Note: the PDK is modified. The flow below ran on ASAP7 with modified .lib files, in which the cells' delays, pin capacitances and power were randomly rescaled. The results are therefore not those of the original ASAP7. The other PDK files (.lef, .gds, wire RC) are unchanged.

## config.mk

```make
export PLATFORM = asap7
export DESIGN_NAME = i2s_tx
export DESIGN_NICKNAME = d
export VERILOG_FILES = /design/src/rtl/i2s_tx.sv
export SDC_FILE = /design/constraint.sdc
export NUM_CORES = 1
export LEC_CHECK = 0
export BUFFER_PORTS_ARGS = -buffer_cell BUFx2_ASAP7_75t_R
export CORE_MARGIN = 1.5
export CORE_UTILIZATION = 55
export CORNER = WC
export DETAILED_ROUTE_END_ITERATION = 7
export PLACE_DENSITY = 0.83
export SYNTH_ARGS = -nofsm -noshare
export SYNTH_HDL_FRONTEND = slang
export SYNTH_SLANG_ARGS = --single-unit
export WC_NLDM_LIB_FILES = /design/modified/asap7sc7p5t_AO_RVT_SS_nldm_211120.lib /design/modified/asap7sc7p5t_INVBUF_RVT_SS_nldm_220122.lib /design/modified/asap7sc7p5t_OA_RVT_SS_nldm_211120.lib /design/modified/asap7sc7p5t_SIMPLE_RVT_SS_nldm_211120.lib /design/modified/asap7sc7p5t_SEQ_RVT_SS_nldm_220123.lib
```

## constraint.sdc

```tcl
# times in ps, capacitances in fF
create_clock -name clk -period 447 [get_ports clk]
set_input_delay 22.35 -clock clk [delete_from_list [all_inputs] [get_ports clk]]
set_output_delay 22.35 -clock clk [all_outputs]
set_load 0.5 [all_outputs]
```

## src/rtl/i2s_tx.sv

```systemverilog
// rtl/i2s_tx.sv - I2S stereo transmitter with a one-deep pending sample register
// A BCLK divider sets the slot timing; a 32-bit shifter is reloaded once per frame.
module i2s_tx #(
    parameter int CLK_DIV = 4
) (
    input  logic        clk,
    input  logic        rst,
    input  logic        iValid,
    input  logic [15:0] iLeft,
    input  logic [15:0] iRight,
    output logic        oBclk,
    output logic        oLrclk,
    output logic        oSdata,
    output logic        oLoad,
    output logic        oUnderrun,
    output logic        oOverrun
);

    localparam int DIV_W = (CLK_DIV > 2) ? $clog2(CLK_DIV) : 1;
    localparam logic [DIV_W-1:0] DIV_MAX = DIV_W'(CLK_DIV - 1);

    logic [DIV_W-1:0] div_q, div_d;
    logic             bclk_q, bclk_d;
    logic [4:0]       b_q, b_d;
    logic             lrclk_q, lrclk_d;
    logic [31:0]      shifter_q, shifter_d;
    logic             pend_full_q, pend_full_d;
    logic [31:0]      pend_data_q, pend_data_d;
    logic [31:0]      last_frame_q, last_frame_d;
    logic             load_q, load_d;
    logic             underrun_q, underrun_d;
    logic             overrun_q, overrun_d;

    logic wrap;
    logic fall;
    logic load_fire;

    always_comb begin
        wrap         = (div_q == DIV_MAX);
        fall         = wrap && bclk_q;
        load_fire    = fall && (b_q == 5'd0);

        div_d        = wrap ? '0 : div_q + DIV_W'(1);
        bclk_d       = wrap ? ~bclk_q : bclk_q;
        b_d          = fall ? b_q + 5'd1 : b_q;
        // Word select switches at the start of slot 16, one BCLK ahead of the right MSB.
        lrclk_d      = fall ? b_d[4] : lrclk_q;

        shifter_d    = shifter_q;
        last_frame_d = last_frame_q;
        if (load_fire) begin
            if (pend_full_q) begin
                shifter_d    = pend_data_q;
                last_frame_d = pend_data_q;
            end else begin
                shifter_d    = last_frame_q;
            end
        end else if (fall) begin
            shifter_d = {shifter_q[30:0], 1'b0};
        end

        // The load consumes the pre-cycle pending value before a new sample lands.
        pend_full_d = pend_full_q && !load_fire;
        pend_data_d = pend_data_q;
        if (iValid) begin
            pend_full_d = 1'b1;
            pend_data_d = {iLeft, iRight};
        end

        load_d     = load_fire;
        underrun_d = load_fire && !pend_full_q;
        overrun_d  = iValid && pend_full_q && !load_fire;
    end

    always_ff @(posedge clk) begin
        if (rst) begin
            div_q        <= '0;
            bclk_q       <= 1'b0;
            b_q          <= 5'd0;
            lrclk_q      <= 1'b0;
            shifter_q    <= 32'd0;
            pend_full_q  <= 1'b0;
            pend_data_q  <= 32'd0;
            last_frame_q <= 32'd0;
            load_q       <= 1'b0;
            underrun_q   <= 1'b0;
            overrun_q    <= 1'b0;
        end else begin
            div_q        <= div_d;
            bclk_q       <= bclk_d;
            b_q          <= b_d;
            lrclk_q      <= lrclk_d;
            shifter_q    <= shifter_d;
            pend_full_q  <= pend_full_d;
            pend_data_q  <= pend_data_d;
            last_frame_q <= last_frame_d;
            load_q       <= load_d;
            underrun_q   <= underrun_d;
            overrun_q    <= overrun_d;
        end
    end

    assign oBclk     = bclk_q;
    assign oLrclk    = lrclk_q;
    assign oSdata    = shifter_q[31];
    assign oLoad     = load_q;
    assign oUnderrun = underrun_q;
    assign oOverrun  = overrun_q;

endmodule

```

## asap7_excerpts/config.mk

```make
# Some lines of asap7/config.mk
# The design's config.mk overrides what is set with ?=.
export DONT_USE_CELLS          = *x1p*_ASAP7* *xp*_ASAP7*
export DONT_USE_CELLS          += SDF* ICG*
export MIN_ROUTING_LAYER       ?= M2
export MIN_CLK_ROUTING_LAYER   ?= M4
export MAX_ROUTING_LAYER       ?= M7
```

## asap7_excerpts/tech.lef

```lef
# Some lines of asap7/lef/asap7_tech_1x_201209.lef
LAYER M2
  TYPE ROUTING ;
  DIRECTION HORIZONTAL ;
  WIDTH 0.018 ;
  PITCH 0.045 0.036 ;
END M2
LAYER M3
  TYPE ROUTING ;
  DIRECTION VERTICAL ;
  PITCH 0.036 ;
  WIDTH 0.018 ;
END M3
LAYER M4
  TYPE ROUTING ;
  DIRECTION HORIZONTAL ;
  PITCH 0.048 ;
  WIDTH 0.024 ;
END M4
LAYER M5
  TYPE ROUTING ;
  DIRECTION VERTICAL ;
  PITCH 0.048 ;
  WIDTH 0.024 ;
END M5
LAYER M6
  TYPE ROUTING ;
  DIRECTION HORIZONTAL ;
  PITCH 0.064 ;
  WIDTH 0.032 ;
END M6
LAYER M7
  TYPE ROUTING ;
  DIRECTION VERTICAL ;
  PITCH 0.064 ;
  WIDTH 0.032 ;
  TYPE ROUTING ;
  DIRECTION VERTICAL ;
END M7
# Some lines of asap7/lef/asap7sc7p5t_28_R_1x_220121a.lef
SITE asap7sc7p5t
  CLASS CORE ;
  SIZE 0.054 BY 0.270 ;
END asap7sc7p5t
```

## asap7_excerpts/setRC.tcl

```tcl
# Some lines of asap7/setRC.tcl
# Resistance in kohm and capacitance in fF, per um of wire. Final timing uses extracted values instead.
set_layer_rc -layer M2 -resistance 4.62311E-02 -capacitance 1.84542E-01
set_layer_rc -layer M3 -resistance 3.63251E-02 -capacitance 1.53955E-01
set_layer_rc -layer M4 -resistance 2.03083E-02 -capacitance 1.89434E-01
set_layer_rc -layer M5 -resistance 1.93005E-02 -capacitance 1.71593E-01
set_layer_rc -layer M6 -resistance 1.18619E-02 -capacitance 1.76146E-01
set_layer_rc -layer M7 -resistance 1.25311E-02 -capacitance 1.47030E-01
set_wire_rc -signal -resistance 3.23151E-02 -capacitance 1.73323E-01
set_wire_rc -clock -resistance 5.13971E-02 -capacitance 1.44549E-01
```

## asap7_excerpts/modified/cells.lib

```liberty
/* modified .lib (not the original values) */
/* Excerpt of the modified library that the flow read. It holds, for a selection of cell families,
   the type with the most total area after synthesis of the first run. Some cells of the worst setup
   path after synthesis of the first run are included. Some of that path's arcs have their delay
   table, with only the index points near the path's slews and loads. Of an arc's conditions, only
   those that set its delay on the path are kept. Further tables are examples, with their first few
   index points only. All files have the units and conditions of the first. Other cells, attributes
   and tables are omitted. */
/* /design/modified/asap7sc7p5t_AO_RVT_SS_nldm_211120.lib (modified) */
library (asap7sc7p5t_AO_RVT_SS_nldm_211120) {
  delay_model : table_lookup;
  capacitive_load_unit (1,ff);
  leakage_power_unit : "1pW";
  time_unit : "1ps";
  voltage_unit : "1V";
  nom_voltage : 0.63;
  lu_table_template (delay_template_7x7_x1) {
    variable_1 : input_net_transition;
    variable_2 : total_output_net_capacitance;
  }
  power_lut_template (power_template_7x7_x1) {
    variable_1 : input_transition_time;
    variable_2 : total_output_net_capacitance;
  }
  cell (AO21x1_ASAP7_75t_R) {
    area : 0.08748;
    leakage_power () {
      value : 1372.19;
    }
    pin (Y) {
      direction : output;
      function : "(A1 * A2) + (B)";
      internal_power () {
        related_pin : "B";
        when : "(!A1 * !A2)";
        rise_power (power_template_7x7_x1) {
          index_1 ("5, 10");
          index_2 ("0.72, 1.44, 2.88");
          values ( \
            "0.0949525, 0.0980674, 0.100448", \
            "0.0922021, 0.0954375, 0.0980429" \
          );
        }
      }
    }
    pin (A1) {
      direction : input;
      capacitance : 0.535086;
    }
    pin (A2) {
      direction : input;
      capacitance : 0.549382;
    }
    pin (B) {
      direction : input;
      capacitance : 0.550307;
    }
  }
  cell (AOI211x1_ASAP7_75t_R) {
    area : 0.17496;
    pin (Y) {
      direction : output;
      function : "(!A1 * !B * !C) + (!A2 * !B * !C)";
      timing () {
        related_pin : "B";
        timing_sense : negative_unate;
        timing_type : combinational;
        when : "(!A1 * A2 * !C)";
        cell_rise (delay_template_7x7_x1) {
          index_1 ("20, 40");
          index_2 ("0.72, 1.44, 2.88");
          values ( \
            "27.8015, 36.3388, 53.1525", \
            "32.6618, 41.8417, 58.7391" \
          );
        }
      }
    }
    pin (A1) {
      direction : input;
      capacitance : 0.79116;
    }
    pin (A2) {
      direction : input;
      capacitance : 0.876576;
    }
    pin (B) {
      direction : input;
      capacitance : 0.852921;
    }
    pin (C) {
      direction : input;
      capacitance : 0.940585;
    }
  }
}
/* /design/modified/asap7sc7p5t_INVBUF_RVT_SS_nldm_220122.lib (modified) */
library (asap7sc7p5t_INVBUF_RVT_SS_nldm_211120) {
  lu_table_template (delay_template_7x7_x1) {
    variable_1 : input_net_transition;
    variable_2 : total_output_net_capacitance;
  }
  cell (BUFx12f_ASAP7_75t_R) {
    area : 0.26244;
    pin (Y) {
      direction : output;
      function : "A";
      timing () {
        related_pin : "A";
        timing_sense : positive_unate;
        timing_type : combinational;
        cell_fall (delay_template_7x7_x1) {
          index_1 ("20, 40, 80");
          index_2 ("5.76, 11.52");
          values ( \
            "49.4008, 55.3182", \
            "61.0388, 67.092", \
            "77.9746, 84.3526" \
          );
        }
      }
    }
    pin (A) {
      direction : input;
      capacitance : 2.04524;
    }
  }
  cell (BUFx2_ASAP7_75t_R) {
    area : 0.0729;
    leakage_power () {
      value : 1753.89;
    }
    pin (Y) {
      direction : output;
      function : "A";
    }
    pin (A) {
      direction : input;
      capacitance : 0.47611;
    }
  }
  cell (INVx1_ASAP7_75t_R) {
    area : 0.04374;
    leakage_power () {
      value : 586.941;
    }
    pin (Y) {
      direction : output;
      function : "!A";
      timing () {
        related_pin : "A";
        timing_sense : negative_unate;
        timing_type : combinational;
        cell_rise (delay_template_7x7_x1) {
          index_1 ("5, 10");
          index_2 ("0.72, 1.44, 2.88");
          values ( \
            "12.0226, 17.6942, 28.8932", \
            "14.1637, 19.8744, 31.0862" \
          );
        }
      }
    }
    pin (A) {
      direction : input;
      capacitance : 0.503526;
    }
  }
}
/* /design/modified/asap7sc7p5t_OA_RVT_SS_nldm_211120.lib (modified) */
library (asap7sc7p5t_OA_RVT_SS_nldm_211120) {
  lu_table_template (delay_template_7x7_x1) {
    variable_1 : input_net_transition;
    variable_2 : total_output_net_capacitance;
  }
  power_lut_template (power_template_7x7_x1) {
    variable_1 : input_transition_time;
    variable_2 : total_output_net_capacitance;
  }
  cell (OA211x2_ASAP7_75t_R) {
    area : 0.11664;
    leakage_power () {
      value : 2199.83;
    }
    pin (Y) {
      direction : output;
      function : "(A1 * B * C) + (A2 * B * C)";
      timing () {
        related_pin : "B";
        timing_sense : positive_unate;
        timing_type : combinational;
        when : "(A1 * A2 * C)";
        cell_fall (delay_template_7x7_x1) {
          index_1 ("5, 10, 20, 40");
          index_2 ("1.44, 2.88, 5.76");
          values ( \
            "57.4162, 64.1829, 74.8439", \
            "59.2621, 66.0477, 76.7103", \
            "62.7529, 69.5357, 80.1817", \
            "70.4095, 77.1877, 87.8852" \
          );
        }
      }
      internal_power () {
        related_pin : "C";
        when : "(!A1 * A2 * B)";
        rise_power (power_template_7x7_x1) {
          index_1 ("5, 10");
          index_2 ("1.44, 2.88, 5.76");
          values ( \
            "0.248031, 0.254531, 0.263772", \
            "0.246865, 0.253384, 0.262711" \
          );
        }
      }
    }
    pin (A1) {
      direction : input;
      capacitance : 0.362014;
    }
    pin (A2) {
      direction : input;
      capacitance : 0.385122;
    }
    pin (B) {
      direction : input;
      capacitance : 0.291954;
    }
    pin (C) {
      direction : input;
      capacitance : 0.300125;
    }
  }
}
/* /design/modified/asap7sc7p5t_SIMPLE_RVT_SS_nldm_211120.lib (modified) */
library (asap7sc7p5t_SIMPLE_RVT_SS_nldm_211120) {
  lu_table_template (delay_template_7x7_x1) {
    variable_1 : input_net_transition;
    variable_2 : total_output_net_capacitance;
  }
  cell (AND2x2_ASAP7_75t_R) {
    area : 0.08748;
    leakage_power () {
      value : 2393.97;
    }
    pin (Y) {
      direction : output;
      function : "(A * B)";
    }
    pin (A) {
      direction : input;
      capacitance : 0.353522;
    }
    pin (B) {
      direction : input;
      capacitance : 0.387407;
    }
  }
  cell (AND5x2_ASAP7_75t_R) {
    area : 0.2916;
    pin (Y) {
      direction : output;
      function : "(A * B * C * D * E)";
      timing () {
        related_pin : "C";
        timing_sense : positive_unate;
        timing_type : combinational;
        cell_fall (delay_template_7x7_x1) {
          index_1 ("40, 80");
          index_2 ("5.76, 11.52, 23.04");
          values ( \
            "69.9933, 86.7232, 118.799", \
            "85.2427, 101.958, 134.08" \
          );
        }
      }
    }
    pin (A) {
      direction : input;
      capacitance : 0.735343;
    }
    pin (B) {
      direction : input;
      capacitance : 0.699231;
    }
    pin (C) {
      direction : input;
      capacitance : 0.720729;
    }
    pin (D) {
      direction : input;
      capacitance : 0.696768;
    }
    pin (E) {
      direction : input;
      capacitance : 0.685775;
    }
  }
  cell (NAND2x1_ASAP7_75t_R) {
    area : 0.08748;
    leakage_power () {
      value : 1458.46;
    }
    pin (Y) {
      direction : output;
      function : "(!A) + (!B)";
      timing () {
        related_pin : "A";
        timing_sense : negative_unate;
        timing_type : combinational;
        cell_rise (delay_template_7x7_x1) {
          index_1 ("5, 10");
          index_2 ("0.72, 1.44");
          values ( \
            "13.5866, 17.8947", \
            "15.079, 19.4241" \
          );
        }
      }
    }
    pin (A) {
      direction : input;
      capacitance : 0.989642;
    }
    pin (B) {
      direction : input;
      capacitance : 0.989155;
    }
  }
  cell (NOR2x1_ASAP7_75t_R) {
    area : 0.08748;
    leakage_power () {
      value : 1582.46;
    }
    pin (Y) {
      direction : output;
      function : "(!A * !B)";
      timing () {
        related_pin : "A";
        timing_sense : negative_unate;
        timing_type : combinational;
        cell_rise (delay_template_7x7_x1) {
          index_1 ("5, 10, 20");
          index_2 ("0.72, 1.44, 2.88");
          values ( \
            "12.6897, 16.9213, 25.2921", \
            "14.1749, 18.4379, 26.8431", \
            "16.746, 21.0408, 29.4972" \
          );
        }
      }
    }
    pin (A) {
      direction : input;
      capacitance : 0.893195;
    }
    pin (B) {
      direction : input;
      capacitance : 0.907871;
    }
  }
  cell (OR2x2_ASAP7_75t_R) {
    area : 0.08748;
    leakage_power () {
      value : 2306.08;
    }
    pin (Y) {
      direction : output;
      function : "(A) + (B)";
      timing () {
        related_pin : "B";
        timing_sense : positive_unate;
        timing_type : combinational;
        cell_fall (delay_template_7x7_x1) {
          index_1 ("20, 40");
          index_2 ("1.44, 2.88");
          values ( \
            "58.1923, 66.0438", \
            "67.5543, 75.3436" \
          );
        }
      }
    }
    pin (A) {
      direction : input;
      capacitance : 0.548719;
    }
    pin (B) {
      direction : input;
      capacitance : 0.564712;
    }
  }
  cell (XOR2x2_ASAP7_75t_R) {
    area : 0.16038;
    leakage_power () {
      value : 3554.85;
    }
    pin (Y) {
      direction : output;
      function : "(A * !B) + (!A * B)";
      timing () {
        related_pin : "A";
        timing_sense : positive_unate;
        timing_type : combinational;
        when : "!B";
        cell_rise (delay_template_7x7_x1) {
          index_1 ("5, 10");
          index_2 ("1.44, 2.88, 5.76");
          values ( \
            "38.552, 45.6777, 57.9553", \
            "40.2519, 47.3624, 59.6313" \
          );
        }
      }
    }
    pin (A) {
      direction : input;
      capacitance : 0.728639;
    }
    pin (B) {
      direction : input;
      capacitance : 0.774994;
    }
  }
}
/* /design/modified/asap7sc7p5t_SEQ_RVT_SS_nldm_220123.lib (modified) */
library (asap7sc7p5t_SEQ_RVT_SS_nldm_220123) {
  lu_table_template (delay_template_7x7) {
    variable_1 : input_net_transition;
    variable_2 : total_output_net_capacitance;
  }
  power_lut_template (passive_power_template_7x1) {
    variable_1 : input_transition_time;
  }
  cell (DFFHQNx1_ASAP7_75t_R) {
    area : 0.2916;
    leakage_power () {
      value : 4753.84;
    }
    pin (QN) {
      direction : output;
      function : "IQN";
      timing () {
        related_pin : "CLK";
        timing_sense : non_unate;
        timing_type : rising_edge;
        cell_fall (delay_template_7x7) {
          index_1 ("5, 10");
          index_2 ("2.88, 5.76");
          values ( \
            "91.2327, 110.463", \
            "93.0726, 112.308" \
          );
        }
      }
    }
    pin (CLK) {
      direction : input;
      capacitance : 0.352844;
      internal_power () {
        when : "(!D * !QN)";
        fall_power (passive_power_template_7x1) {
          index_1 ("5, 10, 20");
          values ( \
            "0.500945, 0.498611, 0.494063" \
          );
        }
      }
    }
    pin (D) {
      direction : input;
      capacitance : 0.414534;
    }
    ff (IQN,IQNN) {
      clocked_on : "CLK";
      next_state : "!D";
    }
  }
}
```

# results with the modified .lib
Yosys cells after proc, flatten, opt, wreduce, memory -nomap -nowiden
Cells that the tools add are included.
{"block": "totals", "reg_bits": 109, "inputBits": 35, "romBits": 0, "mem_count": 0, "mem_bits_rw": 0, "latchBits": 0}
{"block": "classes", "add_sub_neg": 2, "muxes": 5, "n_bitwise": 1, "order_cmp": 0, "eq_ne": 1, "div_mod_pow": 0, "n_reduce_logical": 11, "mul": 0, "shift": 0}
{"op": "$mux 32", "count": 3}
{"op": "$logic_and 1x1->1", "count": 6}
{"op": "$add 5x1->5 const B", "count": 1}
{"op": "$logic_not 5->1", "count": 1}
{"op": "$mux 5", "count": 1}
{"op": "$add 2x1->2 const B", "count": 1}
{"op": "$eq 2x2->1 const B", "count": 1}
{"op": "$logic_not 1->1", "count": 2}
{"op": "$reduce_bool 2->1", "count": 1}
{"op": "$reduce_or 2->1", "count": 1}
{"op": "$mux 1", "count": 1}
{"op": "$not 1->1", "count": 1}

Longest topological paths before layout
Gate-level depths: netlist of the first run.
{"block": "depth", "ltp_word": 6, "ltp_mapped": 6, "depth_no_buf": 4}

Worst setup path before layout of the first run
No wires, ideal clock.
{"block": "synth_timing", "kind": "register -> register", "from": "register b_q[0]", "to": "register shifter_q[17]", "required_time_ps": 415.3, "setup_ps": 31.7, "period_less_slack_ps": 443.7, "t_arrival_ps": 411.9, "n_path_buf": 2, "stages_incl_launch_ff": 7, "setup_slack_ps": 3.3, "path_cell_list": "DFFHQNx1 AND5x2 BUFx12f BUFx12f OR2x2 OA211x2 AOI211x1"}
{"block": "synth_between", "elab_chain_len": 3, "elab_cells_between_ends": 4, "classes_between": "mux (1); reduce/logical (3)"}
{"element": "start, declared", "line": "24", "text": "logic [4:0] b_q, b_d;"}
{"element": "start signal, assigned", "line": "79", "text": "b_q <= 5'd0;"}
{"element": "start signal, assigned", "line": "91", "text": "b_q <= b_d;"}
{"element": "$logic_not 5->1 *", "line": "41", "text": "load_fire = fall && (b_q == 5'd0);"}
{"element": "$logic_and 1x1->1 *", "line": "41"}
{"element": "$mux 32 or $reduce_bool 2->1 (tied branches)"}
{"element": "end signal, assigned", "line": "93", "text": "shifter_q <= shifter_d;"}
{"element": "end, declared", "line": "26", "text": "logic [31:0] shifter_q, shifter_d;"}
Mark *: on every way between the ends. The rest lies on a longest branch, timed or not.
A chain may end at the register's enable or synchronous reset.

Worst setup path after layout of the first run
{"block": "layout_timing", "from": "register b_q[1]", "to": "register last_frame_q[4]"}
{"block": "layout_between", "elab_chain_len": 2}
{"element": "$logic_not 5->1", "line": "41"}
{"element": "$logic_and 1x1->1", "line": "41"}
{"element": "end signal, assigned", "line": "96", "text": "last_frame_q <= last_frame_d;"}
{"element": "end, declared", "line": "29", "text": "logic [31:0] last_frame_q, last_frame_d;"}
No other way between the ends.

The excerpt's cells in the synthesized netlist of the first run
{"cell": "DFFHQNx1", "count": 109, "total_area_um2": 31.784}
{"cell": "OA211x2", "count": 65, "total_area_um2": 7.582}
{"cell": "AO21x1", "count": 65, "total_area_um2": 5.686}
{"cell": "BUFx2", "count": 77, "total_area_um2": 5.613}
{"cell": "AOI211x1", "count": 31, "total_area_um2": 5.424}
{"cell": "NAND2x1", "count": 37, "total_area_um2": 3.237}
{"cell": "AND2x2", "count": 36, "total_area_um2": 3.149}
{"cell": "OR2x2", "count": 34, "total_area_um2": 2.974}
{"cell": "NOR2x1", "count": 31, "total_area_um2": 2.712}
{"cell": "BUFx12f", "count": 3, "total_area_um2": 0.787}
{"cell": "XOR2x2", "count": 3, "total_area_um2": 0.481}
{"cell": "INVx1", "count": 9, "total_area_um2": 0.394}
{"cell": "AND5x2", "count": 1, "total_area_um2": 0.292}
{"cell": "other types (11)", "count": 56, "total_area_um2": 5.628}
{"cell": "all cells", "count": 557, "total_area_um2": 75.743}

Slew, load and delay along the worst setup path after synthesis of the first run
No wires, ideal clock.
{"block": "synth_path_start", "kind": "register -> register", "launch_clk_at_ps": 0.0}
{"cell": "DFFHQNx1", "arc": "CLK -> QN", "edge_in_out": "rise -> fall", "input_slew_ps": 0.0, "fanout": 6, "load_fF": 3.82, "arc_delay_ps": 95.7, "t_out_ps": 95.7}
{"cell": "AND5x2", "arc": "C -> Y", "edge_in_out": "fall -> fall", "input_slew_ps": 64.3, "fanout": 2, "load_fF": 2.60, "arc_delay_ps": 70.1, "t_out_ps": 165.8}
{"cell": "BUFx12f", "arc": "A -> Y", "edge_in_out": "fall -> fall", "input_slew_ps": 25.7, "fanout": 10, "load_fF": 8.76, "arc_delay_ps": 55.8, "t_out_ps": 221.6}
{"cell": "BUFx12f", "arc": "A -> Y", "edge_in_out": "fall -> fall", "input_slew_ps": 26.6, "fanout": 10, "load_fF": 5.64, "arc_delay_ps": 53.1, "t_out_ps": 274.8}
{"cell": "OR2x2", "arc": "B -> Y", "edge_in_out": "fall -> fall", "input_slew_ps": 22.0, "fanout": 1, "load_fF": 0.29, "arc_delay_ps": 52.8, "t_out_ps": 327.6}
{"cell": "OA211x2", "arc": "B -> Y", "edge_in_out": "fall -> fall", "input_slew_ps": 18.2, "fanout": 1, "load_fF": 0.85, "arc_delay_ps": 59.4, "t_out_ps": 387.0}
{"cell": "AOI211x1", "arc": "B -> Y", "edge_in_out": "fall -> rise", "input_slew_ps": 23.4, "fanout": 1, "load_fF": 0.41, "arc_delay_ps": 25.0, "t_out_ps": 411.9}
{"block": "synth_capture", "t_arrival_ps": 411.9, "required_time_ps": 415.3, "setup_slack_ps": 3.3}

# results with the modified .lib
==> results.json, run 1 <==
{
  "max_clock_freq_mhz": 2250,
  "hold_slack_ps": 10.0,
  "drt_iter0_markers": 175,
  "grt_util_m4_pct": 1.94,
  "endpoint": "last_frame_q[4]",
  "syn_avg_cell_area_um2": 0.136,
  "die_x_um": 14.7,
  "core_area_um2": 136,
  "holdCritPathClass": "in2reg",
  "r2r_slack_ps": 3,
  "p_clk_share_pct": 28.0,
  "cellPowerDensity_nw_per_um2": 5330,
  "cts_sinks": 109,
  "clk_path_buf_depth": 2,
  "finalSetupViolCount": 0,
  "drive_gt1_share_pct": 55.0,
  "clock_skew_ps": 11.2,
  "critPathMaxFanout": 21,
  "grt_busiest_layer": "M2",
  "numCtsBuffers": 9,
  "dieArea_um2": 217,
  "root_buffer": "BUFx4",
  "synth_seq_cells": 109,
  "grt_pass1_vias": 5012,
  "gr-usage-all-layers_pct": 7.82,
  "grt-ovfl-total": 0,
  "switching_share_pct": 18.9,
  "reg2reg_from": "b_q[1]",
  "relSlewSlack_pct": 25.3,
  "nets": 686,
  "yosys.cell_types.count": 24,
  "worstSetupStartpointType": "register",
  "worst_slew_pin_slew_ps": 239,
  "min_period_ps": 444,
  "power_frac_comb_pct": 15.1,
  "yosysWarnings": 1,
  "seq_power_share_pct": 57.0,
  "fin_area_um2": 86.7,
  "crit_type": "reg2reg",
  "grt_pass1_wl_um": 2240,
  "status": "complete, no violations",
  "route.detailed.drc": 0,
  "wl_per_cell_um": 1.82,
  "mappedNetlistArea_um2": 75.7,
  "required_ps": 614,
  "crit_path_end_kind": "register",
  "grt.m3_usage_pct": 16.2,
  "dpl-instance-area_um2": 77.5,
  "drv_cap": 0,
  "placement.io_buffers": 40,
  "ant_nets": 0,
  "die_h_um": 14.7,
  "hold_viol": 0,
  "synth_area_leader_cell": "DFFHQNx1",
  "antennaDiodeCount": 0,
  "p_int_mw": 0.374,
  "ios": 41,
  "critPathArrivalTime_ps": 611,
  "ys_seq_area_share_pct": 42.0,
  "initial_core_util_pct": 55.7,
  "gp_congestion": 0.517,
  "insertion_delay_ps": 173,
  "startpoint": "b_q[1]",
  "row_count": 43,
  "grt_max_degree": 44,
  "synth_area_leaders": "DFFHQNx1 42%, OA211x2 10%, AO21x1 7.5%",
  "fill_cells": 650,
  "clk_pin_slew_ps": 71,
  "power_leakage_nw": 1250,
  "async_flop_share_pct": 0,
  "vias": 5210,
  "cts_max_level": 3,
  "syn_nets": 592,
  "yosys_most_used_dff": "DFFHQNx1",
  "rsz0062_at_grt": "yes",
  "synthCells": 557,
  "switchingPower_mw": 0.0874,
  "period_share_pct": 99.3,
  "maxSlewViolCount": 0,
  "reg2regPathDepth": 6,
  "area_growth_pct": 14.5,
  "vdd_drop_max_mv": 1.98,
  "synth_top_area_share_pct": 42.0,
  "total_power_mw": 0.463,
  "r2r-end": "last_frame_q[4]",
  "via_per_inst": 7.03,
  "drt-pass1-iter-count": 4,
  "wirelength_um": 1350,
  "dp_hpwl_um": 817,
  "cts_tree": "done",
  "grt_use_m2_pct": 17.2
}
==> how the worst min path moves through the flow <==
stage,slack (ps),startpoint,end,depth (start not counted)
finish,10,iValid,oOverrun,4
global route,0.8,iValid,oOverrun,4
CTS,0.05,iRight[5],pend_data_q[5],4
detailed placement,83,rst,last_frame_q[13],2
global placement,83,rst,last_frame_q[13],2
floorplan,65,iValid,pend_full_q,2
==> through the flow <==
stage / cells / setup TNS [ps] / setup slack (ps) / util [%]
floorplan: 557 / 0 / 3.33 / -
global placement: 624 / 0 / 21.7 / 57.0
detailed placement: 624 / 0 / 14.7 / 57.0
CTS: 734 / 0 / 8.28 / 63.4
global route: 741 / -93.5 / -8.87 / 63.7
finish: 741 / 0 / 3.29 / 63.7
==> flip-flops by register name (all words and copies together) (netlist names), 2 cells and up <==
name          flops
div_q             2
shifter_q        32
last_frame_q     32
b_q               5
pend_data_q      32
==> synth_stat cells, types with 3 or more instances <==
library cell and n:
AND2x2 36, NAND2x1 37, AO21x1 65, OA211x2 65, BUFx2 77, AOI211x1 31, BUFx3 6, OA21x2 32
AND3x1 4, OR2x2 34, INVx1 9, BUFx12f 3, OR3x1 4, XOR2x2 3, NOR2x1 31, DFFHQNx1 109
==> worst max-delay path, cell delays in order, from the launching register on <==
cell and delay [ps]:
DFFHQNx1 97, AND5x2 86, BUFx6f 87, BUFx6f 76
AO21x1 40, OA21x2 37, NOR2x1 13
==> layer usage <==
layer / routed length, µm / vias up
M1: - / 2076
M2: 506 / 2846
M3: 698 / 250
M4: 100 / 38
M5: 40 / 0
M6: 0 / 0
M7: 0 / -
==> cells by family (layout without fill, tap and decap cells) <==
family	Yosys count	after routing	share of synthesized area (%)
and+or+nand+nor	152	152	18.1
DFF	109	109	42.0
buffers and inverters	96	194	9.74
AOI/OAI and AO/OA	197	197	29.6
xor gates and xnor gates	3	3	0.635
==> power groups by stage <==
stage / clock network, mW / logic (mW) / registers [mW]
finish: 0.129 / 0.0697 / 0.264
global route: 0.138 / 0.0722 / 0.264
CTS: 0.130 / 0.0678 / 0.264
detailed placement: 0 / 0.0530 / 0.274
global placement: 0 / 0.0523 / 0.274
floorplan: 0 / 0.0502 / 0.273
==> layout by cell type (no fill, tap or decap), types with 9 or more instances in the layout <==
cell type,synthesis,routed
AND2x2,36,36
AO21x1,65,65
AOI211x1,31,31
BUFx2,77,140
BUFx3,6,14
BUFx4,0,9
BUFx6f,0,15
DFFHQNx1,109,109
NAND2x1,37,36
NOR2x1,31,31
OA211x2,65,65
OA21x2,32,32
OR2x2,34,34
==> timing repair <==
item	in CTS	in global routing
hold buffers	95	6
hold endpoints to repair	54	6
pin swaps	0	0
endpoints found under the setup margin	3	23
setup buffers	0	1
gates resized for setup	1	0
==> final cells by class <==
type                            count  area [µm²]  area share [%]
Sequential cell                   109        31.8            36.7
Timing Repair Buffer              169        13.6            15.7
Clock buffer                       12        1.44            1.66
Clock inverter                      3       0.233           0.269
Tap cell                           86        2.51            2.89
Inverter                           10       0.496           0.572
Multi-Input combinational cell    352        36.6            42.2
No activity file was read; power rests on OpenSTA's default activity.
==> run 2, diff against run 1 <==
--- a/config.mk
+++ b/config.mk
@@ -6,7 +6,6 @@
 export NUM_CORES = 1
 export LEC_CHECK = 0
 export BUFFER_PORTS_ARGS = -buffer_cell BUFx2_ASAP7_75t_R
-export CORE_MARGIN = 1.5
 export CORE_UTILIZATION = 55
 export CORNER = WC
 export DETAILED_ROUTE_END_ITERATION = 7
# results with the modified .lib
==> run 2 against run 1 <==
- the run now ends with negative setup slack unresolved
- non-clock buffer count shrank 1
- total power increased by 2.0%
- wire length did not move
- clock skew grew 2.2 ps
- cell area rose by 0.40%
- critical path depth shrank 1
- first-iteration DRC count down 22%
- sequential share of layout area shrank 0.15 points
- clock-buffer cell count did not move
- global-route usage up 1.2 points
- sequential power about the same
- critical endpoint is now shifter_q[20]
- largest cell class unchanged
- largest power group unchanged
==> results.json, run 2 (synthesis results as in run 1) <==
{
  "finalSetupViolCount": 3,
  "nets": 685,
  "antennaDiodeCount": 0,
  "holdCritPathClass": "in2reg",
  "dr_wl_m4_um": 95,
  "wirelength_m2_um": 513,
  "clk_pin_slew_ps": 72,
  "fill_cells": 625,
  "drt-pass1-iter-count": 4,
  "power_leakage_nw": 1260,
  "relSlewSlack_pct": 24.5,
  "switchingPower_mw": 0.0904,
  "worst_slew_pin_slew_ps": 241,
  "wl_m3_um": 696,
  "reg2regPathDepth": 5,
  "fin_area_um2": 87.1,
  "worstSetupStartpointType": "register",
  "clock_skew_ps": 13.5,
  "p_clk_share_pct": 29.3,
  "dieArea_um2": 189,
  "crit_path_end_kind": "register",
  "r2r-end": "shifter_q[20]",
  "gp_congestion": 0.521,
  "cp_slowest_cell": "DFFHQNx1",
  "insertion_delay_ps": 175,
  "endpoint": "shifter_q[20]",
  "row_count": 43,
  "crit_type": "reg2reg",
  "violations": "negative setup slack",
  "max_clock_freq_mhz": 2230,
  "placedCellCount": 623,
  "mostFrequentLayoutCells": "140 x BUFx2, 109 x DFFHQNx1, 65 x AO21x1, 65 x OA211x2",
  "maxSlewViolCount": 0,
  "drt_iter0_markers": 137,
  "grt-ovfl-total": 0,
  "grt_max_degree": 43,
  "hold_viol": 0,
  "vias": 5140,
  "path_cells": "AND5x2 -> BUFx12f -> OR2x2 -> OA211x2 -> AOI211x1",
  "cts_tree": "done",
  "reg_top3": "last_frame_q x32, pend_data_q x32, shifter_q x32",
  "cp.depth": 5,
  "die_h_um": 13.7,
  "layout_commonest_cell": "BUFx2",
  "gr-usage-all-layers_pct": 9.04,
  "crit_buf_inv": 1,
  "r2r_slack_ps": -0.7,
  "grt_pass1_wl_um": 2270,
  "route.detailed.drc": 0,
  "clk_path_buf_depth": 2,
  "drv_cap": 0,
  "placement.io_buffers": 40,
  "numCtsBuffers": 9,
  "p_int_mw": 0.380,
  "hp-start": "rst",
  "grt_pass1_vias": 5065,
  "ant_nets": 0,
  "reg2reg_from": "b_q[0]",
  "die_x_um": 13.7,
  "critPathMaxFanout": 20,
  "rsz0062_at_grt": "yes",
  "core_area_um2": 135,
  "wl_per_cell_um": 1.82,
  "wirelength_um": 1350,
  "period_share_pct": 100,
  "startpoint": "b_q[0]",
  "area_growth_pct": 15.0,
  "power_frac_comb_pct": 14.8,
  "switching_share_pct": 19.2,
  "cts_sinks": 109,
  "dp_hpwl_um": 821,
  "cpPeakStageDelay_ps": 104,
  "ios": 41,
  "cp_top_family": "simple AND/OR/NAND/NOR gates",
  "cts_max_level": 3,
  "required_ps": 592,
  "vdd_drop_max_mv": 2.77,
  "critPathArrivalTime_ps": 593,
  "drive_gt1_share_pct": 55.0,
  "via_per_inst": 6.94,
  "seq_power_share_pct": 55.9,
  "cellPowerDensity_nw_per_um2": 5420,
  "stdcell_count": 741,
  "root_buffer": "BUFx4",
  "dpl-instance-area_um2": 77.4,
  "status": "finished with violations",
  "initial_core_util_pct": 55.9,
  "min_period_ps": 448,
  "fin_ws_ps": -0.691
}
-- run 2: changes by cell type in the layout (fill, tap and decap cells not counted), sizes merged --
cell	previous run	this run
BUF	181	180
INV	13	14
-- run 2: final cells by class --
type | count | area [µm²] | area share, %
clock buffers | 12 | 1.50 | 1.72
repair buffers | 168 | 13.8 | 15.9
clock inverters | 4 | 0.321 | 0.368
flip-flops and latches | 109 | 31.8 | 36.5
well taps | 86 | 2.51 | 2.88
multi-input cells | 352 | 36.6 | 42.1
inverters | 10 | 0.496 | 0.569
-- run 2: worst min-delay path by stage --
stage,to,slack (ps),cells past startpoint
after floorplan,pend_full_q,65,2
after global placement,last_frame_q[31],80,2
after detailed placement,last_frame_q[31],81,2
after CTS,pend_data_q[29],0.05,4
after global routing,last_frame_q[25],10,4
final,last_frame_q[25],17,4
-- run 2: repair_timing --
action	4_1_cts	5_1_grt
hold endpoints to repair	59	1
setup buffers	0	1
endpoints found under the setup margin	4	32
pin swaps	0	11
hold buffers	100	1
resized for setup	0	4
-- run 2: worst register-to-register path, stage by stage (launching register included) --
cell,delay (ps)
DFFHQNx1,104
AND5x2,81
BUFx12f,79
OR2x2,64
OA211x2,61
AOI211x1,30
-- run 2: layer usage --
layer	vias up	part of all wire (%)	track usage, %
M1	2075	-	-
M4	34	7.1	2.23
M3	238	52	19.1
M6	0	0	0
M7	-	0	0
M5	0	3.0	2.95
M2	2793	38	19.6
-- run 2: metrics by stage --
stage               TNS, ps  hold WS (ps)  total power, mW  worst slack [ps]  util (%)
CTS                   -4.69        0.0532            0.471             -2.51      63.9
finish                -1.60          17.3            0.472            -0.691      64.3
global placement          0          79.8            0.326              20.4      57.1
detailed placement        0          80.9            0.327              14.8      57.1
global route           -459          9.55            0.482             -18.4      64.3
floorplan                 0          64.8            0.323              3.33         -
-- run 2: power groups by stage --
stage / Clock [mW] / Combinational (mW) / Sequential, mW
floorplan: 0 / 0.0502 / 0.273
global placement: 0 / 0.0524 / 0.274
detailed placement: 0 / 0.0530 / 0.274
CTS: 0.138 / 0.0688 / 0.264
global route: 0.145 / 0.0726 / 0.264
finish: 0.138 / 0.0699 / 0.264
==> run 3, diff against run 2 <==
--- a/config.mk
+++ b/config.mk
@@ -6,10 +6,10 @@
 export NUM_CORES = 1
 export LEC_CHECK = 0
 export BUFFER_PORTS_ARGS = -buffer_cell BUFx2_ASAP7_75t_R
-export CORE_UTILIZATION = 55
+export CORE_UTILIZATION = 37
 export CORNER = WC
 export DETAILED_ROUTE_END_ITERATION = 7
-export PLACE_DENSITY = 0.83
+export PLACE_DENSITY = 0.62
 export SYNTH_ARGS = -nofsm -noshare
 export SYNTH_HDL_FRONTEND = slang
 export SYNTH_SLANG_ARGS = --single-unit
# results with the modified .lib
==> run 3 against run 2 <==
- the flow still finishes with violations (negative setup slack)
- non-clock buffer count increased by 3
- clock-buffer cell count increased by 3
- register-to-register slack about the same
- combinational power increased by 0.7%
- wire length increased by 1.7%
==> results.json, run 3 (synthesis results as in run 1) <==
{
  "worstSetupStartpointType": "register",
  "reg2regPathDepth": 5,
  "grt_pass1_vias": 5191,
  "power_frac_comb_pct": 14.3,
  "relSlewSlack_pct": 24.3,
  "row_count": 52,
  "min_period_ps": 448,
  "cellPowerDensity_nw_per_um2": 5600,
  "status": "finished with violations",
  "gr-usage-all-layers_pct": 6.57,
  "critPathMaxFanout": 20,
  "layout_commonest_cell": "BUFx2",
  "violations": "negative setup slack",
  "cts_tree": "done",
  "nets": 688,
  "total_power_mw": 0.491,
  "core_area_um2": 200,
  "dp_hpwl_um": 841,
  "ios": 41,
  "placedCellCount": 642,
  "dr_wl_m4_um": 61,
  "highest_layer": "M5",
  "drt-pass1-iter-count": 4,
  "clk_pin_slew_ps": 65,
  "r2r-end": "shifter_q[6]",
  "final_core_util_pct": 43.8,
  "wl_m3_um": 715,
  "vias": 5129,
  "crit_type": "reg2reg",
  "period_share_pct": 100,
  "finalSetupViolCount": 1,
  "crit_path_end_kind": "register",
  "cts_sinks": 109,
  "route.detailed.drc": 0,
  "drt_iter0_markers": 115,
  "ant_nets": 0,
  "stdcell_count": 762,
  "drive_gt1_share_pct": 55.2,
  "holdCritPathClass": "in2reg",
  "dieArea_um2": 266,
  "fin_ws_ps": -1.27,
  "cts_max_level": 3,
  "wirelength_m2_um": 550,
  "power_leakage_nw": 1260,
  "insertion_delay_ps": 172,
  "r2r_slack_ps": -1,
  "via_per_inst": 6.73,
  "wirelength_um": 1370,
  "antennaDiodeCount": 0,
  "root_buffer": "BUFx4",
  "reg2reg_from": "b_q[2]",
  "die_h_um": 16.3,
  "p_clk_share_pct": 32.0,
  "placement.io_buffers": 40,
  "mostFrequentLayoutCells": "143 x BUFx2, 109 x DFFHQNx1, 65 x AO21x1, 65 x OA211x2",
  "reg_top3": "last_frame_q x32, pend_data_q x32, shifter_q x32",
  "grt_max_degree": 44,
  "hold_viol": 0,
  "clock_skew_ps": 10.8,
  "endpoint": "shifter_q[6]",
  "max_clock_freq_mhz": 2230,
  "critPathArrivalTime_ps": 591,
  "vdd_drop_max_mv": 1.48,
  "numCtsBuffers": 9,
  "switchingPower_mw": 0.0881,
  "required_ps": 590,
  "die_x_um": 16.3,
  "initial_core_util_pct": 37.8,
  "grt_pass1_wl_um": 2290,
  "worst_slew_pin_slew_ps": 242,
  "area_growth_pct": 15.7,
  "rsz0062_at_grt": "yes",
  "drv_cap": 0,
  "switching_share_pct": 18.0,
  "seq_power_share_pct": 53.7,
  "p_int_mw": 0.401,
  "wl_per_cell_um": 1.80,
  "clk_path_buf_depth": 2,
  "gp_congestion": 0.516,
  "hold_slack_ps": 39.7,
  "startpoint": "b_q[2]",
  "maxSlewViolCount": 0,
  "grt-ovfl-total": 0
}
-- run 3: critical path, cell delays in order, from the launching register on --
cell      delay [ps]
DFFHQNx1          96
AND5x2            77
BUFx6f            83
OR2x2             68
OA211x2           61
AOI211x1          30
-- run 3: final cells by class --
type	count	area (µm²)
well taps	104	3.03
fillers	998	112
clock buffers	15	2.03
multi-input cells	352	36.6
inverters	10	0.496
flip-flops and latches	109	31.8
repair buffers	171	13.6
clock inverters	1	0.0875
-- run 3: per-layer routing --
metal / global-route usage [%] / vias up
M7: 0 / -
M6: 0 / 0
M5: 2.40 / 0
M4: 1.33 / 47
M3: 14.3 / 154
M2: 13.8 / 2847
M1: - / 2081
-- run 3: how the worst min path moves through the flow --
stage / start / cells after the start / slack (ps) / endpoint
floorplan: iValid / 2 / 65 / pend_full_q
global placement: rst / 2 / 84 / last_frame_q[16]
detailed placement: rst / 2 / 84 / last_frame_q[16]
CTS: iValid / 5 / 32 / pend_full_q
global route: iValid / 5 / 25 / pend_full_q
finish: iValid / 5 / 40 / pend_full_q
-- run 3: power groups by stage --
stage	registers, mW	logic (mW)	clock network, mW
floorplan	0.273	0.0502	0
global placement	0.274	0.0528	0
detailed placement	0.274	0.0534	0
CTS	0.263	0.0703	0.158
global route	0.264	0.0733	0.166
finish	0.263	0.0704	0.157
-- run 3: repair_timing --
action / CTS / global route
resized for setup: 1 / 1
hold endpoints to repair: 55 / 0
hold buffers: 102 / 0
setup endpoints to repair: 28 / 31
setup buffers: 2 / 0
-- run 3: through the flow --
stage               setup WS [ps]  setup TNS (ps)  instance area, µm²
floorplan                    3.33               0                75.7
global placement             12.4               0                77.8
detailed placement           5.96               0                77.8
CTS                         -1.91           -1.91                87.6
global route                -16.7            -263                87.7
finish                      -1.27           -1.27                87.7
